### src/rtl/md_pkg.sv
// ============================================================================
// Module      : md_pkg
// Description : Shared op encodings, FSM states and constants for md_unit.
// Revision    : 1.0 - initial release
// ============================================================================
`default_nettype none

package md_pkg;

  localparam int ITER = 32;

  localparam logic [1:0] MD_MULT  = 2'b00;
  localparam logic [1:0] MD_MULTU = 2'b01;
  localparam logic [1:0] MD_DIV   = 2'b10;
  localparam logic [1:0] MD_DIVU  = 2'b11;

  typedef enum logic [1:0] {
    IDLE = 2'd0,
    RUN  = 2'd1,
    FIX  = 2'd2,
    DONE = 2'd3
  } md_state_e;

endpackage

`default_nettype wire

### src/rtl/md_sign_fix.sv
// ============================================================================
// Module      : md_sign_fix
// Description : Two's-complement sign correction of the raw unsigned result.
// Revision    : 1.0 - initial release
// ============================================================================
`default_nettype none

module md_sign_fix #(
  parameter int XLEN = 32
) (
  input  logic [2*XLEN-1:0] raw,
  input  logic              is_div,
  input  logic              q_neg,
  input  logic              r_neg,
  output logic [2*XLEN-1:0] fixed
);

  // Products negate as one 64-bit value; quotient and remainder negate independently.
  always_comb begin
    fixed = raw;
    if (is_div) begin
      fixed[2*XLEN-1:XLEN] = r_neg ? -raw[2*XLEN-1:XLEN] : raw[2*XLEN-1:XLEN];
      fixed[XLEN-1:0]      = q_neg ? -raw[XLEN-1:0]      : raw[XLEN-1:0];
    end else if (q_neg) begin
      fixed = -raw;
    end
  end

endmodule

`default_nettype wire

### src/rtl/md_unit.sv
// ============================================================================
// Module      : md_unit
// Description : Iterative 34-cycle mult/multu/div/divu unit producing {hi, lo}.
// Revision    : 1.0 - initial release
// ============================================================================
`default_nettype none

module md_unit
  import md_pkg::*;
#(
  parameter int XLEN = 32,
  parameter int ITER = 32
) (
  input  logic            clk,
  input  logic            rst,
  input  logic            start,
  input  logic [1:0]      op,
  input  logic [XLEN-1:0] a,
  input  logic [XLEN-1:0] b,
  input  logic            flush,
  output logic            busy,
  output logic            done,
  output logic [XLEN-1:0] hi,
  output logic [XLEN-1:0] lo,
  output logic            div_by_zero
);

  md_state_e         r_state;
  md_state_e         w_next;
  logic [4:0]        r_cnt;
  logic [2*XLEN-1:0] r_acc;
  logic [2*XLEN-1:0] w_acc_step;
  logic [2*XLEN-1:0] w_fixed;
  logic [XLEN-1:0]   r_opnd;
  logic              r_is_div;
  logic              r_q_neg;
  logic              r_r_neg;
  logic              r_dz;
  logic              r_busy;
  logic              r_done;
  logic              r_dbz;
  logic [XLEN-1:0]   r_hi;
  logic [XLEN-1:0]   r_lo;

  logic              w_launch;
  logic              w_is_div;
  logic              w_signed;
  logic [XLEN-1:0]   w_a_abs;
  logic [XLEN-1:0]   w_b_abs;
  logic [XLEN:0]     w_sum;
  logic [XLEN:0]     w_diff;

  assign w_is_div = op[1];
  assign w_signed = ~op[0];
  assign w_a_abs  = (w_signed && a[XLEN-1]) ? -a : a;
  assign w_b_abs  = (w_signed && b[XLEN-1]) ? -b : b;
  assign w_launch = start && !flush && ((r_state == IDLE) || (r_state == DONE));

  // Multiply keeps the multiplier in the low half; divide keeps the dividend/quotient there.
  assign w_sum  = {1'b0, r_acc[2*XLEN-1:XLEN]} + {1'b0, r_opnd};
  assign w_diff = r_acc[2*XLEN-1:XLEN-1] - {1'b0, r_opnd};

  always_comb begin
    w_acc_step = r_acc;
    if (r_is_div) begin
      if (!w_diff[XLEN]) w_acc_step = {w_diff[XLEN-1:0], r_acc[XLEN-2:0], 1'b1};
      else               w_acc_step = {r_acc[2*XLEN-2:0], 1'b0};
    end else begin
      if (r_acc[0]) w_acc_step = {w_sum, r_acc[XLEN-1:1]};
      else          w_acc_step = {1'b0, r_acc[2*XLEN-1:1]};
    end
  end

  always_comb begin
    w_next = r_state;
    case (r_state)
      IDLE:    if (start) w_next = RUN;
      RUN:     if (r_cnt == 5'(ITER - 1)) w_next = FIX;
      FIX:     w_next = DONE;
      DONE:    w_next = start ? RUN : IDLE;
      default: w_next = IDLE;
    endcase
    if (flush) w_next = IDLE;
  end

  md_sign_fix #(.XLEN(XLEN)) u_sign_fix (
    .raw    (r_acc),
    .is_div (r_is_div),
    .q_neg  (r_q_neg),
    .r_neg  (r_r_neg),
    .fixed  (w_fixed)
  );

  always_ff @(posedge clk) begin
    if (rst) begin
      r_state  <= IDLE;
      r_cnt    <= '0;
      r_acc    <= '0;
      r_opnd   <= '0;
      r_is_div <= 1'b0;
      r_q_neg  <= 1'b0;
      r_r_neg  <= 1'b0;
      r_dz     <= 1'b0;
      r_busy   <= 1'b0;
      r_done   <= 1'b0;
      r_dbz    <= 1'b0;
      r_hi     <= '0;
      r_lo     <= '0;
    end else begin
      r_state <= w_next;
      r_busy  <= (w_next == RUN) || (w_next == FIX);
      r_done  <= (w_next == DONE);

      if (w_launch) begin
        r_cnt    <= '0;
        r_is_div <= w_is_div;
        r_q_neg  <= w_signed && (a[XLEN-1] ^ b[XLEN-1]);
        r_r_neg  <= w_signed && w_is_div && a[XLEN-1];
        r_dz     <= w_is_div && (b == '0);
        r_acc    <= {{XLEN{1'b0}}, (w_is_div ? w_a_abs : w_b_abs)};
        r_opnd   <= w_is_div ? w_b_abs : w_a_abs;
      end else if (r_state == RUN) begin
        r_acc <= w_acc_step;
        r_cnt <= r_cnt + 5'd1;
      end

      // Divide by zero leaves |a| in the remainder, so the sign fix restores the original a.
      if ((r_state == FIX) && !flush) begin
        r_hi  <= w_fixed[2*XLEN-1:XLEN];
        r_lo  <= r_dz ? {XLEN{1'b1}} : w_fixed[XLEN-1:0];
        r_dbz <= r_dz;
      end else if (r_state == DONE) begin
        r_dbz <= 1'b0;
      end
    end
  end

  assign busy        = r_busy;
  assign done        = r_done;
  assign hi          = r_hi;
  assign lo          = r_lo;
  assign div_by_zero = r_dbz;

endmodule

`default_nettype wire

### config.mk
export PLATFORM = asap7
export DESIGN_NAME = md_unit
export DESIGN_NICKNAME = d
export VERILOG_FILES = /design/src/rtl/md_pkg.sv /design/src/rtl/md_sign_fix.sv /design/src/rtl/md_unit.sv
export SDC_FILE = /design/constraint.sdc
export NUM_CORES = 1
export LEC_CHECK = 0
export BUFFER_PORTS_ARGS = -buffer_cell BUFx2_ASAP7_75t_R
export CORE_ASPECT_RATIO = 0.5
export CORE_MARGIN = 2
export CORE_UTILIZATION = 50
export CORNER = BC
export CTS_CLUSTER_SIZE = 8
export DETAILED_ROUTE_END_ITERATION = 10
export PLACE_DENSITY = 0.82
export SLEW_MARGIN = 10
export SYNTH_ARGS = -nofsm -noshare
export SYNTH_HDL_FRONTEND = slang
export SYNTH_SLANG_ARGS = --single-unit
### constraint.sdc
# times in ps, capacitances in fF
create_clock -name clk -period 333 [get_ports clk]
set_clock_uncertainty 5 [all_clocks]
set_input_delay 0 -clock clk [delete_from_list [all_inputs] [get_ports clk]]
set_output_delay 0 -clock clk [all_outputs]
set_load 2 [all_outputs]
### asap7_excerpts/config.mk
# Excerpt of asap7/config.mk
# A value set with ?= is a default, which the design's own settings replace.
export DONT_USE_CELLS          = *x1p*_ASAP7* *xp*_ASAP7*
export DONT_USE_CELLS          += SDF* ICG*
export PLACE_DENSITY ?= 0.60
export MIN_ROUTING_LAYER       ?= M2
export MIN_CLK_ROUTING_LAYER   ?= M4
export MAX_ROUTING_LAYER       ?= M7
### asap7_excerpts/tech.lef
# Excerpt of asap7/lef/asap7_tech_1x_201209.lef
LAYER M1
  TYPE ROUTING ;
  DIRECTION VERTICAL ;
  PITCH 0.036 ;
  WIDTH 0.018 ;
END M1
LAYER M2
  TYPE ROUTING ;
  DIRECTION HORIZONTAL ;
  WIDTH 0.018 ;
  PITCH 0.045 0.036 ;
END M2
LAYER M3
  TYPE ROUTING ;
  DIRECTION VERTICAL ;
  PITCH 0.036 ;
  WIDTH 0.018 ;
END M3
LAYER M4
  TYPE ROUTING ;
  DIRECTION HORIZONTAL ;
  PITCH 0.048 ;
  WIDTH 0.024 ;
END M4
LAYER M5
  TYPE ROUTING ;
  DIRECTION VERTICAL ;
  PITCH 0.048 ;
  WIDTH 0.024 ;
END M5
LAYER M6
  TYPE ROUTING ;
  DIRECTION HORIZONTAL ;
  PITCH 0.064 ;
  WIDTH 0.032 ;
END M6
LAYER M7
  TYPE ROUTING ;
  DIRECTION VERTICAL ;
  PITCH 0.064 ;
  WIDTH 0.032 ;
  TYPE ROUTING ;
  DIRECTION VERTICAL ;
END M7
# Excerpt of asap7/lef/asap7sc7p5t_28_R_1x_220121a.lef
SITE asap7sc7p5t
  CLASS CORE ;
  SIZE 0.054 BY 0.270 ;
END asap7sc7p5t
### asap7_excerpts/setRC.tcl
# Excerpt of asap7/setRC.tcl
# Resistance in kohm and capacitance in fF, per um of wire. Final timing uses extracted values instead.
set_layer_rc -layer M2 -resistance 4.62311E-02 -capacitance 1.84542E-01
set_layer_rc -layer M3 -resistance 3.63251E-02 -capacitance 1.53955E-01
set_layer_rc -layer M4 -resistance 2.03083E-02 -capacitance 1.89434E-01
set_layer_rc -layer M5 -resistance 1.93005E-02 -capacitance 1.71593E-01
set_layer_rc -layer M6 -resistance 1.18619E-02 -capacitance 1.76146E-01
set_layer_rc -layer M7 -resistance 1.25311E-02 -capacitance 1.47030E-01
set_wire_rc -signal -resistance 3.23151E-02 -capacitance 1.73323E-01
set_wire_rc -clock -resistance 5.13971E-02 -capacitance 1.44549E-01
### asap7_excerpts/cells.lib
/* Excerpt of the cell library that the flow read, with its values unchanged. It holds, for a
   selection of cell families, the type with the most total area after synthesis (run 1). Some cells
   of the worst setup path after synthesis (run 1) are included. Some of that path's arcs have their
   delay table, with only the index points near the path's slews and loads. Of an arc's conditions,
   only those that set its delay on the path are kept. Further tables are examples, with their first
   few index points only. All files have the units and conditions of the first. Everything else is
   left out. */
/* asap7/lib/NLDM/asap7sc7p5t_AO_RVT_FF_nldm_211120.lib.gz */
library (asap7sc7p5t_AO_RVT_FF_nldm_211120) {
  delay_model : table_lookup;
  capacitive_load_unit (1,ff);
  leakage_power_unit : "1pW";
  time_unit : "1ps";
  voltage_unit : "1V";
  nom_temperature : 0;
  nom_voltage : 0.77;
  operating_conditions (PVT_0P77V_0C) {
    process : 1;
    temperature : 0;
    voltage : 0.77;
  }
  lu_table_template (delay_template_7x7_x1) {
    variable_1 : input_net_transition;
    variable_2 : total_output_net_capacitance;
  }
  cell (AO21x1_ASAP7_75t_R) {
    area : 0.08748;
    leakage_power () {
      value : 82.0151;
    }
    pin (Y) {
      direction : output;
      function : "(A1 * A2) + (B)";
    }
    pin (A1) {
      direction : input;
      capacitance : 0.620008;
      rise_capacitance : 0.620008;
      fall_capacitance : 0.611597;
    }
    pin (A2) {
      direction : input;
      capacitance : 0.634173;
      rise_capacitance : 0.634173;
      fall_capacitance : 0.634001;
    }
    pin (B) {
      direction : input;
      capacitance : 0.634463;
      rise_capacitance : 0.626818;
      fall_capacitance : 0.634463;
    }
  }
  cell (AOI211x1_ASAP7_75t_R) {
    area : 0.17496;
    pin (Y) {
      direction : output;
      function : "(!A1 * !B * !C) + (!A2 * !B * !C)";
      timing () {
        related_pin : "C";
        timing_sense : negative_unate;
        timing_type : combinational;
        when : "(!A1 * A2 * !B)";
        cell_rise (delay_template_7x7_x1) {
          index_1 ("10, 20, 40");
          index_2 ("1.44, 2.88, 5.76, 11.52");
          values ( \
            "12.7942, 18.3598, 29.3184, 51.086", \
            "15.6823, 21.2399, 32.1531, 53.9814", \
            "19.7792, 26.7453, 38.2158, 59.9911" \
          );
        }
      }
    }
    pin (A1) {
      direction : input;
      capacitance : 0.91577;
      rise_capacitance : 0.9071;
      fall_capacitance : 0.91577;
    }
    pin (A2) {
      direction : input;
      capacitance : 0.997;
      rise_capacitance : 0.981187;
      fall_capacitance : 0.997;
    }
    pin (B) {
      direction : input;
      capacitance : 0.975073;
      rise_capacitance : 0.958762;
      fall_capacitance : 0.975073;
    }
    pin (C) {
      direction : input;
      capacitance : 1.05968;
      rise_capacitance : 1.05968;
      fall_capacitance : 1.05803;
    }
  }
}
/* asap7/lib/NLDM/asap7sc7p5t_INVBUF_RVT_FF_nldm_220122.lib.gz */
library (asap7sc7p5t_INVBUF_RVT_FF_nldm_211120) {
  lu_table_template (delay_template_7x7_x1) {
    variable_1 : input_net_transition;
    variable_2 : total_output_net_capacitance;
  }
  cell (BUFx2_ASAP7_75t_R) {
    area : 0.0729;
    pin (Y) {
      direction : output;
      function : "A";
      timing () {
        related_pin : "A";
        timing_sense : positive_unate;
        timing_type : combinational;
        cell_fall (delay_template_7x7_x1) {
          index_1 ("10, 20");
          index_2 ("5.76, 11.52");
          values ( \
            "21.0313, 27.9712", \
            "24.1683, 31.066" \
          );
        }
      }
    }
    pin (A) {
      direction : input;
      capacitance : 0.577042;
      rise_capacitance : 0.577042;
      fall_capacitance : 0.576706;
    }
  }
}
/* asap7/lib/NLDM/asap7sc7p5t_OA_RVT_FF_nldm_211120.lib.gz */
library (asap7sc7p5t_OA_RVT_FF_nldm_211120) {
  lu_table_template (delay_template_7x7_x1) {
    variable_1 : input_net_transition;
    variable_2 : total_output_net_capacitance;
  }
  cell (OA211x2_ASAP7_75t_R) {
    area : 0.11664;
    pin (Y) {
      direction : output;
      function : "(A1 * B * C) + (A2 * B * C)";
      timing () {
        related_pin : "A2";
        timing_sense : positive_unate;
        timing_type : combinational;
        cell_fall (delay_template_7x7_x1) {
          index_1 ("5, 10, 20, 40");
          index_2 ("1.44, 2.88");
          values ( \
            "22.2619, 25.0591", \
            "23.5575, 26.3436", \
            "26.6167, 29.4031", \
            "32.2548, 35.0184" \
          );
        }
      }
    }
    pin (A1) {
      direction : input;
      capacitance : 0.541166;
      rise_capacitance : 0.536639;
      fall_capacitance : 0.541166;
    }
    pin (A2) {
      direction : input;
      capacitance : 0.570419;
      rise_capacitance : 0.570067;
      fall_capacitance : 0.570419;
    }
    pin (B) {
      direction : input;
      capacitance : 0.437017;
      rise_capacitance : 0.437017;
      fall_capacitance : 0.430291;
    }
    pin (C) {
      direction : input;
      capacitance : 0.447261;
      rise_capacitance : 0.447261;
      fall_capacitance : 0.439142;
    }
  }
  cell (OA21x2_ASAP7_75t_R) {
    area : 0.10206;
    leakage_power () {
      value : 118.393;
    }
    pin (Y) {
      direction : output;
      function : "(A1 * B) + (A2 * B)";
    }
    pin (A1) {
      direction : input;
      capacitance : 0.618357;
      rise_capacitance : 0.61012;
      fall_capacitance : 0.618357;
    }
    pin (A2) {
      direction : input;
      capacitance : 0.64849;
      rise_capacitance : 0.64849;
      fall_capacitance : 0.648421;
    }
    pin (B) {
      direction : input;
      capacitance : 0.636321;
      rise_capacitance : 0.636321;
      fall_capacitance : 0.629252;
    }
  }
}
/* asap7/lib/NLDM/asap7sc7p5t_SIMPLE_RVT_FF_nldm_211120.lib.gz */
library (asap7sc7p5t_SIMPLE_RVT_FF_nldm_250407) {
  lu_table_template (delay_template_7x7) {
    variable_1 : input_net_transition;
    variable_2 : total_output_net_capacitance;
  }
  cell (AND2x2_ASAP7_75t_R) {
    area : 0.08748;
    cell_leakage_power : 91.3895;
    leakage_power () {
      value : 91.3895;
    }
    pin (Y) {
      direction : output;
      function : "(A * B)";
      timing () {
        related_pin : "A";
        timing_sense : positive_unate;
        timing_type : combinational;
        cell_rise (delay_template_7x7) {
          index_1 ("10, 20");
          index_2 ("1.44, 2.88, 5.76");
          values ( \
            "15.6383, 18.1461, 22.4705", \
            "17.3846, 19.9057, 24.2429" \
          );
        }
      }
    }
    pin (A) {
      direction : input;
      capacitance : 0.565527;
      rise_capacitance : 0.565527;
      fall_capacitance : 0.554236;
    }
    pin (B) {
      direction : input;
      capacitance : 0.577011;
      rise_capacitance : 0.576139;
      fall_capacitance : 0.577011;
    }
  }
  cell (MAJx2_ASAP7_75t_R) {
    area : 0.13122;
    pin (Y) {
      direction : output;
      function : "(A * B) + (A * C) + (B * C)";
      timing () {
        related_pin : "C";
        timing_sense : positive_unate;
        timing_type : combinational;
        when : "(!A * B)";
        cell_fall (delay_template_7x7) {
          index_1 ("10, 20, 40");
          index_2 ("1.44, 2.88, 5.76");
          values ( \
            "20.8327, 23.3755, 27.5774", \
            "23.2751, 25.8125, 30.0167", \
            "27.2151, 29.8201, 34.1" \
          );
        }
      }
    }
    pin (A) {
      direction : input;
      capacitance : 0.660089;
      rise_capacitance : 0.660089;
      fall_capacitance : 0.659783;
    }
    pin (B) {
      direction : input;
      capacitance : 1.2507;
      rise_capacitance : 1.23965;
      fall_capacitance : 1.2507;
    }
    pin (C) {
      direction : input;
      capacitance : 1.07706;
      rise_capacitance : 1.07451;
      fall_capacitance : 1.07706;
    }
  }
  cell (NAND2x1_ASAP7_75t_R) {
    area : 0.08748;
    pin (Y) {
      direction : output;
      function : "(!A) + (!B)";
      timing () {
        related_pin : "A";
        timing_sense : negative_unate;
        timing_type : combinational;
        cell_rise (delay_template_7x7) {
          index_1 ("10, 20, 40");
          index_2 ("0.72, 1.44, 2.88");
          values ( \
            "9.39398, 11.4082, 15.3268", \
            "12.2943, 14.6909, 18.764", \
            "16.4925, 19.5726, 24.8797" \
          );
        }
      }
    }
    pin (A) {
      direction : input;
      capacitance : 1.07898;
      rise_capacitance : 1.07898;
      fall_capacitance : 1.04531;
    }
    pin (B) {
      direction : input;
      capacitance : 1.08055;
      rise_capacitance : 1.07894;
      fall_capacitance : 1.08055;
    }
  }
  cell (XNOR2x2_ASAP7_75t_R) {
    area : 0.16038;
    cell_leakage_power : 154.365;
    leakage_power () {
      value : 154.365;
    }
    pin (Y) {
      direction : output;
      function : "(A * B) + (!A * !B)";
    }
    pin (A) {
      direction : input;
      capacitance : 1.08224;
      rise_capacitance : 1.07583;
      fall_capacitance : 1.08224;
    }
    pin (B) {
      direction : input;
      capacitance : 1.01434;
      rise_capacitance : 1.01434;
      fall_capacitance : 0.918217;
    }
  }
}
/* asap7/lib/NLDM/asap7sc7p5t_SEQ_RVT_FF_nldm_220123.lib */
library (asap7sc7p5t_SEQ_RVT_FF_nldm_220123) {
  power_lut_template (passive_power_template_7x1) {
    variable_1 : input_transition_time;
  }
  cell (DFFHQNx1_ASAP7_75t_R) {
    area : 0.2916;
    leakage_power () {
      value : 150.698;
    }
    pin (QN) {
      direction : output;
      function : "IQN";
    }
    pin (CLK) {
      direction : input;
      capacitance : 0.52201;
      rise_capacitance : 0.517449;
      fall_capacitance : 0.52201;
      internal_power () {
        when : "(!D * !QN)";
        fall_power (passive_power_template_7x1) {
          index_1 ("5, 10, 20");
          values ( \
            "0.729938, 0.724046, 0.718802" \
          );
        }
      }
    }
    pin (D) {
      direction : input;
      capacitance : 0.62135;
      rise_capacitance : 0.62135;
      fall_capacitance : 0.619256;
    }
    ff (IQN,IQNN) {
      clocked_on : "CLK";
      next_state : "!D";
    }
  }
}
[Use of the excerpt's cells after synthesis (run 1)]
Instances and area
  DFFHQNx1: count 174, area of all instances 50.738 sq um
  XNOR2x2: count 190, area of all instances 30.472 sq um
  AO21x1: count 207, area of all instances 18.108 sq um
  AND2x2: count 182, area of all instances 15.921 sq um
  OA21x2: count 137, area of all instances 13.982 sq um
  BUFx2: count 171, area of all instances 12.466 sq um
  OA211x2: count 80, area of all instances 9.331 sq um
  NAND2x1: count 94, area of all instances 8.223 sq um
  AOI211x1: count 38, area of all instances 6.648 sq um
  MAJx2: count 46, area of all instances 6.036 sq um
  types not in the excerpt (35): count 835, area of all instances 86.664 sq um
  all cells: count 2154, area of all instances 258.591 sq um

[Worst setup path after synthesis (run 1), arc by arc]
OpenSTA, ideal clock, no wires.
Launch
  path type: reg2reg
  launch clock arrival: 0.0 ps
Arc by arc
  DFFHQNx1: timing arc CLK -> QN, edges rise -> fall, input slew 0.0 ps, load 0.58 fF, arc delay 30.0 ps
  BUFx2: timing arc A -> Y, edges fall -> fall, input slew 12.0 ps, load 5.87 fF, arc delay 21.8 ps
  INVx1: timing arc A -> Y, edges fall -> rise, input slew 17.6 ps, load 2.38 fF, arc delay 13.7 ps
  AND2x2: timing arc A -> Y, edges rise -> rise, input slew 18.2 ps, load 1.65 fF, arc delay 17.4 ps
  FAx1: timing arc CI -> CON, edges rise -> fall, input slew 9.5 ps, load 2.00 fF, arc delay 17.7 ps
  MAJx2: timing arc C -> Y, edges fall -> fall, input slew 33.5 ps, load 1.22 fF, arc delay 25.5 ps
  OA211x2: timing arc A2 -> Y, edges fall -> fall, input slew 8.6 ps, load 2.16 fF, arc delay 24.6 ps
  OA31x2: timing arc A1 -> Y, edges fall -> fall, input slew 13.1 ps, load 1.22 fF, arc delay 18.3 ps
  OA211x2: timing arc A2 -> Y, edges fall -> fall, input slew 9.1 ps, load 1.65 fF, arc delay 23.7 ps
  OA211x2: timing arc A2 -> Y, edges fall -> fall, input slew 11.8 ps, load 2.00 fF, arc delay 25.2 ps
  AOI211x1: timing arc C -> Y, edges fall -> rise, input slew 12.7 ps, load 2.97 fF, arc delay 19.5 ps
  BUFx2: timing arc A -> Y, edges rise -> rise, input slew 32.6 ps, load 6.53 fF, arc delay 26.9 ps
  BUFx4f: timing arc A -> Y, edges rise -> rise, input slew 22.7 ps, load 12.15 fF, arc delay 23.8 ps
  NOR3x1: timing arc B -> Y, edges rise -> fall, input slew 21.5 ps, load 0.65 fF, arc delay 12.5 ps
  OA33x2: timing arc B3 -> Y, edges fall -> fall, input slew 14.4 ps, load 1.05 fF, arc delay 26.4 ps
  NAND2x1: timing arc A -> Y, edges fall -> rise, input slew 11.0 ps, load 0.62 fF, arc delay 9.4 ps
End of the path
  arrival: 336.5 ps
  required time: 312.6 ps
  path slack: -23.9 ps

==> run metrics, run 1 <==
result of the run=finished, violations left; violations in the final reports=setup timing; Async SR Flop Fraction=0%; IO buf count=136; most frequent cells after synthesis=AO21x1, XNOR2x2, AND2x2, DFFHQNx1, BUFx2; Layout fillers=2158; Clock Pin Slew Worst Setup and Hold Paths=13 ps; Final Hold Slack=2.70 ps; TritonCTS clock tree=done; leakage power of the design=0.229 uW; total non-filler cell area in the finished layout=303 um^2; clock network latency to the later pin of the worst-skew pair=68 ps; final critical-path setup slack=-10.6 ps; pin count of the biggest net entering global routing=62; overall track demand over capacity in global routing=12.1%; final hold violations=0; final net count=2619; total vias in the final route=23626; Period minus WS final=344 ps; portion of total power attributed to sequential cells=27.1%; post-route M2 wirelength=2310 um; Critical Path RT=377 ps; routed wire length=7880 um; type of the tightest min-delay check=primary input to register; initial core utilization=51.5%; final critical-path share of the clock period=103%; synthesis warning total=1; Int Pwr=2130 uW; Max Freq=2.91 GHz; Max Buffers Root-to-Sink=2; type of element capturing the critical path=register; max-capacitance violation count=0; IR Drop Worst-Case VDD=6940 uV; final core utilization=60.3%; count of cell types in the netlist=45; unrepaired setup endpoints after global routing=yes; area of the mapped netlist=259 um^2; H-Tree Level Count=4; cell at the root of the clock tree=BUFx8; Chip Height=20.1 um; largest area contributor in the synthesized netlist=DFFHQNx1; Switching Fraction=35.0%; final slew viol count=0; setup-violating endpoint count in the final report=23; vias in the first global route=20475; arrival time at the worst endpoint=388 ps; number of antenna diodes=0; largest family of logic cells by synthesized area=compound AO/OA/AOI/OAI gates; sequential fraction of the synthesis area=19.6%; Detail Route Antenna Nets=0; Mapped Cells=2154; wire length of the first global-routing pass=11300 um; Compound-Gate Fraction of Synth Area=30.8%; post-synthesis share of cell area spent on full adders, half adders and majority gates=2.49%; Worst slew margin=55.8%; Routed wire per std cell=2.91 um; clock network fraction of total power=30.2%; post-synthesis sequential element count=174; Die Wd=36.2 um; count leader, synth=AO21x1; net load switching power=1140 uW; synthesized-area fraction occupied by and/or/nand/nor cells=23.5%; transition time at the pin with the least slew margin=141 ps; post-synthesis xor/xnor area fraction=16.0%; PD cells=10800 nW/um^2; drt first pass iters=6; layout cell share with drive strength beyond 1=55.7%; setup_tns=-118 ps; total global routing overflow=0; top flip-flop cell by instance count after synthesis=DFFHQNx1; fraction of synthesized cell area taken by the top area cell type=19.6%; initial DRC count=662; post-route DRC violation count=0; area of the die=726 um^2; routability congestion estimate=0.622; top area cells in the synthesized netlist=DFFHQNx1, XNOR2x2, AO21x1, AND2x2, OA21x2; top-level port count=137; syn nets=2226; Comb power frac=42.8%; DP HPWL=5570 um; sum of M3 wire segment lengths after detailed routing=4000 um; largest fanout on the critical path=5; post-detailed-route via-to-cell ratio=8.73; synthesis-to-layout area growth=17.2%; mean area per synthesized cell=0.120 um^2; total CTS buffers=17; standard-cell row count=58; startpoint-to-endpoint class of the critical path=register to register; CTS Sinks=174; length of routed M4 wiring=1130 um; total cell area at the placement stage=275 um^2; Std-Cell Core Area=502 um^2; nature of the critical path startpoint=register
registers in the layout, indices dropped and copies added (netlist names), 2 cells and up:
register,cells
r_acc,64
r_state,2
r_opnd,32
hi,32
lo,32
r_cnt,5
layout by cell type (no fill, tap or decap), types with 17 or more instances in the layout:
master,count
NOR2x1,57
OR3x1,88
AO221x1,37
OR2x2,63
AND2x2,181
DFFHQNx1,168
MAJx2,46
AOI211x1,38
BUFx2,377
OA21x2,137
AO32x1,35
INVx1,138
XNOR2x2,190
AO21x1,207
AOI21x1,18
AND4x1,40
OA211x2,80
OAI21x1,49
NAND2x1,94
XOR2x2,66
AND3x1,93
OA222x2,17
BUFx3,163
layout make-up:
cell class | count | area (um^2) | area share (%)
well taps | 146 | 4.26 | 1.41
clock buffers | 18 | 5.74 | 1.90
multi-input cells | 1659 | 189 | 62.3
inverters | 144 | 6.40 | 2.11
flip-flops and latches | 174 | 50.8 | 16.8
clock inverters | 14 | 3.67 | 1.21
repair buffers | 551 | 43.4 | 14.3
critical path: stages (launching register included):
cell and delay [ps]:
DFFHQNx1 45, INVx3 9, AND2x4 15, FAx1 16
MAJx2 26, OA211x2 25, OA31x2 19, OA211x2 25
OA211x2 26, AOI211x1 21, BUFx6f 21, BUFx3 19
OR3x1 13, AND3x1 17, OA211x2 19
kinds of logic after synthesis:
kind of cell / Yosys count
flops: 174
compound gates: 684
xor+xnor: 258
fa+ha+maj: 48
buf+inv: 321
simple gates: 669
through the flow:
stage	power, uW	instances	setup WS (ps)
after floorplan	1970	2154	1.00
after global placement	2160	2423	4.03
after detailed placement	2170	2423	0.171
after CTS	3200	2687	-0.504
after global routing	3320	2706	-13.5
final	3270	2706	-10.6
power groups by stage:
| stage | Combinational, uW | Sequential [uW] | Clock (uW) |
|---|---|---|---|
| floorplan | 1080 | 890 | 0 |
| global placement | 1250 | 907 | 0 |
| detailed placement | 1260 | 907 | 0 |
| CTS | 1340 | 884 | 979 |
| global route | 1420 | 885 | 1010 |
| finish | 1400 | 885 | 987 |
routing by layer:
metal,global-route usage (%),up-vias,share of wire [%]
M7,0,-,0.076
M6,0,2,0.089
M5,3.71,12,5.4
M4,4.14,385,14
M3,26.3,2343,51
M2,24.2,12463,29
M1,-,8421,-
worst paths after layout:
| check | start | endpoint | slack (ps) | cells past startpoint |
|---|---|---|---|---|
| worst max-delay path | r_opnd[0] | r_acc[40] | -11 | 14 |
| worst min-delay path | a[26] | r_acc[26] | 3 | 6 |
| worst max register to register | r_opnd[0] | r_acc[40] | -11 | 14 |
| worst min register to register | lo[0] | lo[0] | 30 | 1 |
repair_timing:
item / CTS / global route
hold buffers: 231 / 9
setup buffers: 1 / 9
gates resized for setup: 2 / 10
gates cloned: 0 / 1
hold endpoints to repair: 75 / 9
pin swaps: 3 / 8
endpoints found under the setup margin: 4 / 28
Note: power is estimated with default switching activity, not from simulation.
==> run 2, diff against run 1 <==
CTS_CLUSTER_SIZE = 40   (was 8)
SKIP_LAST_GASP = 1   (was not set)
==> run 2 against run 1 <==
The flow finishes with violations (hold timing, setup timing). Global-route usage about the same. Count of clock-buffer cells in the layout unchanged. Sequential power about the same. Die area unchanged. Clock power about the same. Via count down 0.20%. Wire length about the same. First-iteration DRC count up 2.1%. Design area about the same. Highest routed layer unchanged.
==> run metrics, run 2 (synthesis gave the netlist of run 1 again) <==
result of the run=finished, violations left; violations in the final reports=hold timing, setup timing; Detail Route Antenna Nets=0; cell family with most CP delay=compound AO/OA/AOI/OAI gates; startpoint-to-endpoint class of the critical path=register to register; wire length of the first global-routing pass=11300 um; type of the tightest min-delay check=primary input to register; layout cell share with drive strength beyond 1=55.7%; Worst slew margin=55.3%; Layout fillers=2166; drt first pass iters=6; arrival time at the worst endpoint=384 ps; H-Tree Level Count=4; IR Drop Worst-Case VDD=6850 uV; final net count=2618; Buffers & Inverters on Critical Path=3; final slew viol count=0; vias in the first global route=20469; Routed wire per std cell=2.92 um; transition time at the pin with the least slew margin=143 ps; leakage power of the design=0.229 uW; start of the worst register-to-register path=r_opnd[0]; PD cells=10800 nW/um^2; total vias in the final route=23579; cell with the biggest individual delay on the critical path=DFFHQNx1; ordered cell list for the critical path=INVx3 -> AND2x4 -> FAx1 -> MAJx2 -> OA211x2 -> OA31x2 -> OA211x2 -> OA211x2 -> AOI211x1 -> BUFx6f -> BUFx6f -> OR3x1 -> AND3x1 -> OA211x2; post-layout instance count excluding filler cells=2705; setup-violating endpoint count in the final report=16; Most flops, register=r_acc; Clock Pin Slew Worst Setup and Hold Paths=13 ps; initial DRC count=676; synthesis-to-layout area growth=17.2%; Std-Cell Core Area=502 um^2; pin count of the biggest net entering global routing=62; overall track demand over capacity in global routing=12.1%; nature of the critical path startpoint=register; Period minus WS final=339 ps; Critical Path RT=378 ps; largest fanout on the critical path=8; initial core utilization=51.5%; hold_sp=b[31]; total non-filler cell area in the finished layout=303 um^2; final hold violations=1; final critical-path share of the clock period=102%; Die Wd=36.2 um; post-detailed-route via-to-cell ratio=8.72; Max Freq=2.95 GHz; total cell area at the placement stage=275 um^2; final critical-path setup slack=-6.40 ps; total global routing overflow=0; leading cell types in the layout, fill and taps excluded=BUFx2, AO21x1, XNOR2x2; max-capacitance violation count=0; area of the die=726 um^2; commonest non-fill, non-tap cell in the layout=BUFx2; clock network latency to the later pin of the worst-skew pair=69 ps; top-level port count=137; max FFs per register=64; number of antenna diodes=0; CP peak stage delay=45 ps; total CTS buffers=17; type of element capturing the critical path=register; standard-cell row count=58; beginning of the critical path=r_opnd[0]; routed wire length=7890 um; TritonCTS clock tree=done; Max Buffers Root-to-Sink=2; CTS Sinks=174; cell at the root of the clock tree=BUFx8; DP HPWL=5570 um; routability congestion estimate=0.622; setup_tns=-55.1 ps; post-route DRC violation count=0; Chip Height=20.1 um; IO buf count=136; unrepaired setup endpoints after global routing=yes; Final Hold Slack=-0.347 ps; Worst path most repeated cell=OA211x2; dpl cells=2423
## run 2: changes by cell type in the layout (fill, tap and decap cells not counted)
cell / previous run / this run
DFFHQNx2: 6 / 5
BUFx4f: 0 / 2
BUFx2: 377 / 376
BUFx3: 163 / 160
DFFHQNx1: 168 / 169
BUFx6f: 9 / 10
## run 2: worst min-delay path, stage by stage
cell	delay [ps]
BUFx2	10
BUFx2	15
BUFx2	17
OR4x1	12
BUFx2	13
OAI21x1	5
BUFx2	12
## run 2: power breakdown
group,leakage (uW),internal [uW],total [uW],switching [uW]
logic,0.193,751,1410,655
clock network,0.00743,548,985,437
registers,0.0287,834,885,51.3
## run 2: metrics by stage
step                utilization [%]  worst slack [ps]  power, uW
global placement               54.7              4.03       2160
global route                   60.3             -11.1       3320
floorplan                         -              1.00       1970
finish                         60.3             -6.40       3280
detailed placement             54.7             0.171       2170
CTS                            59.9            -0.806       3200
## run 2: final timing paths
kind	cells past startpoint	slack (ps)	end
setup reg to reg	14	-6	r_acc[41]
hold / removal	7	-0.3	r_dz
hold reg to reg	1	30	lo[0]
setup / recovery	14	-6	r_acc[41]
## run 2: area by class of cell
cell class	count	area (um^2)	share of cell area [%]
clock buffer	18	5.74	1.90
clock inverter	14	3.67	1.21
inverter	144	6.40	2.11
multi-input combinational	1659	189	62.3
sequential	174	50.8	16.8
tap	146	4.26	1.41
timing repair buffer	550	43.5	14.3
## run 2: repair_timing
item,4_1_cts,5_1_grt
resized for setup,1,13
setup endpoints to repair,4,28
hold buffers,231,9
hold endpoints to repair,75,9
setup buffers,1,7
pin swaps,2,11
gates cloned,0,2
## run 2: layer usage
metal  share of wire [%]  global-route usage [%]  vias up  routed length, um
M1                     -                       -     8421                  -
M2                    29                    24.2    12474               2320
M3                    51                    26.3     2301               4000
M4                    14                    4.09      359               1130
M5                   5.4                    3.70       22                423
M6                  0.18                       0        2                 14
M7                 0.013                       0        -                  1
==> run 3, diff against run 2 <==
CORE_ASPECT_RATIO = 1.75   (was 0.5)
PLACE_DENSITY = 0.73   (was 0.82)
SLEW_MARGIN = not set   (was 10)
==> run 3 against run 2 <==
Highest routed layer is now M6. Sequential cell count unchanged. Critical path type unchanged. The run ends with hold timing unresolved. Combinational power about the same. Global-route usage increased by 1.6 points. Core utilization about the same. Wire length increased by 7.3%. Die area decreased by 0.53%. Critical endpoint is now r_acc[57]. Critical path depth unchanged. Maximum frequency increased by 2.6%. Setup slack improved by 8.5 ps. Via count decreased by 1.5%.
==> run metrics, run 3 (synthesis gave the netlist of run 1 again) <==
hold_sp=a[20]; result of the run=finished, violations left; cell with the biggest individual delay on the critical path=DFFHQNx1; wire length of the first global-routing pass=12200 um; area of the die=722 um^2; Clock Pin Slew Worst Setup and Hold Paths=13 ps; largest fanout on the critical path=15; Final Hold Slack=-1.18 ps; ordered cell list for the critical path=INVx3 -> AND2x4 -> FAx1 -> MAJx2 -> OA211x2 -> OA31x2 -> OA211x2 -> OA211x2 -> AOI211x1 -> BUFx6f -> BUFx12f -> OR4x1 -> AND4x1 -> OR3x1; setup_tns=0 ps; Worst Hold End=r_opnd[20]; final critical-path setup slack=2.12 ps; Buffers & Inverters on Critical Path=3; TritonCTS clock tree=done; clock network latency to the later pin of the worst-skew pair=68 ps; DP HPWL=6470 um; unrepaired setup endpoints after global routing=yes; max FFs per register=64; worst reg2reg path endpoint=r_acc[57]; CTS Sinks=174; post-place setup slack=-1.20 ps; initial DRC count=675; violations in the final reports=hold timing; post-route DRC violation count=0; Worst slew margin=25.0%; pin count of the biggest net entering global routing=70; Max Freq=3.02 GHz; final hold violations=4; leakage power of the design=0.232 uW; synthesis-to-layout area growth=18.5%; start of the worst register-to-register path=r_opnd[0]; type of element capturing the critical path=register; Worst Reg2Reg Path Length in Cells=14; post-detailed-route via-to-cell ratio=8.29; post-route total power=3300 uW; total global routing overflow=0; portion of total power attributed to sequential cells=26.6%; reg-to-reg slack, setup=2 ps; IO buf count=136; arrival time at the worst endpoint=385 ps; PD cells=10800 nW/um^2; Std-Cell Core Area=508 um^2; Period minus WS final=331 ps; standard-cell row count=110; max-capacitance violation count=0; commonest non-fill, non-tap cell in the layout=BUFx2; IR Drop Worst-Case VDD=7000 uV; CP peak stage delay=44 ps; Routed wire per std cell=3.02 um; leading cell types in the layout, fill and taps excluded=BUFx2, AO21x1, XNOR2x2; cell at the root of the clock tree=BUFx8; Detail Route Antenna Nets=0; Max Buffers Root-to-Sink=2; type of the tightest min-delay check=primary input to register; Comb power frac=43.1%; vias in the first global route=21452; clock network fraction of total power=30.3%; total CTS buffers=17; cell family with most CP delay=compound AO/OA/AOI/OAI gates; number of antenna diodes=0; Die Wd=21.2 um; initial core utilization=50.9%; net load switching power=1130 uW; top-level port count=137; hold path depth=6; Critical Path RT=388 ps; Worst path most repeated cell=OA211x2; dpl cells=2512; overall track demand over capacity in global routing=13.6%; final net count=2642; routability congestion estimate=0.635; layout cell share with drive strength beyond 1=56.0%; H-Tree Level Count=4; drt first pass iters=4; Chip Height=34.1 um; total vias in the final route=23224; Most flops, register=r_acc; transition time at the pin with the least slew margin=240 ps; nature of the critical path startpoint=register; setup-violating endpoint count in the final report=0; Switching Fraction=34.1%; Layout fillers=2550; post-layout instance count excluding filler cells=2803; final slew viol count=0; routed wire length=8460 um; final critical-path share of the clock period=99.4%; startpoint-to-endpoint class of the critical path=register to register; Int Pwr=2180 uW
-- run 3: power by group through the flow --
stage / sequential [uW] / clock [uW] / combinational, uW
floorplan: 890 / 0 / 1080
CTS: 879 / 997 / 1390
global route: 880 / 1020 / 1450
global placement: 903 / 0 / 1280
finish: 879 / 1000 / 1420
detailed placement: 903 / 0 / 1290
-- run 3: metrics by stage --
step | hold WS, ps | util [%] | cell area, um^2
floorplan | -9.19 | - | 259
global placement | 11.4 | 54.7 | 278
detailed placement | 11.7 | 54.7 | 278
CTS | 0.0892 | 60.1 | 306
global route | 0.224 | 60.3 | 307
finish | -1.18 | 60.3 | 307
-- run 3: worst register-to-register path, stage by stage (launching register included) --
cell,delay (ps)
DFFHQNx1,44
INVx3,8
AND2x4,15
FAx1,21
MAJx2,26
OA211x2,23
OA31x2,22
OA211x2,22
OA211x2,23
AOI211x1,10
BUFx6f,21
BUFx12f,18
OR4x1,35
AND4x1,16
OR3x1,20
-- run 3: timing repair --
| action | 4_1_cts | 5_1_grt |
|---|---|---|
| setup endpoints to repair | 23 | 13 |
| endpoints found under the hold margin | 78 | 3 |
| gates cloned | 2 | 0 |
| hold buffers | 243 | 3 |
| setup buffers | 7 | 4 |
| pin swaps | 18 | 1 |
| gates resized for setup | 9 | 2 |
-- run 3: final cells by class --
| class | count | area (um^2) | share of cell area [%] |
|---|---|---|---|
| Clock inverter | 10 | 2.29 | 0.747 |
| Timing Repair Buffer | 574 | 45.6 | 14.9 |
| Multi-Input combinational cell | 1659 | 189 | 61.5 |
| Tap cell | 220 | 6.42 | 2.09 |
| Inverter | 144 | 6.40 | 2.09 |
| Sequential cell | 174 | 50.8 | 16.6 |
| Clock buffer | 22 | 6.40 | 2.09 |
-- run 3: routing by layer --
| metal | track usage [%] | wire, um |
|---|---|---|
| M2 | 21.5 | 2220 |
| M3 | 33.0 | 4730 |
| M4 | 2.61 | 702 |
| M5 | 8.43 | 803 |
| M6 | 0 | 1 |
| M7 | 0 | 0 |
-- run 3: how the worst max path moves through the flow --
stage	from	end	slack, ps	depth (start not counted)
after global placement	r_opnd[0]	r_acc[55]	1	13
after global routing	r_opnd[0]	r_acc[57]	-2	14
after floorplan	r_opnd[0]	r_acc[51]	1	15
after CTS	r_opnd[0]	r_acc[48]	-2	14
final	r_opnd[0]	r_acc[57]	2	14
after detailed placement	r_opnd[0]	r_acc[55]	-1	13
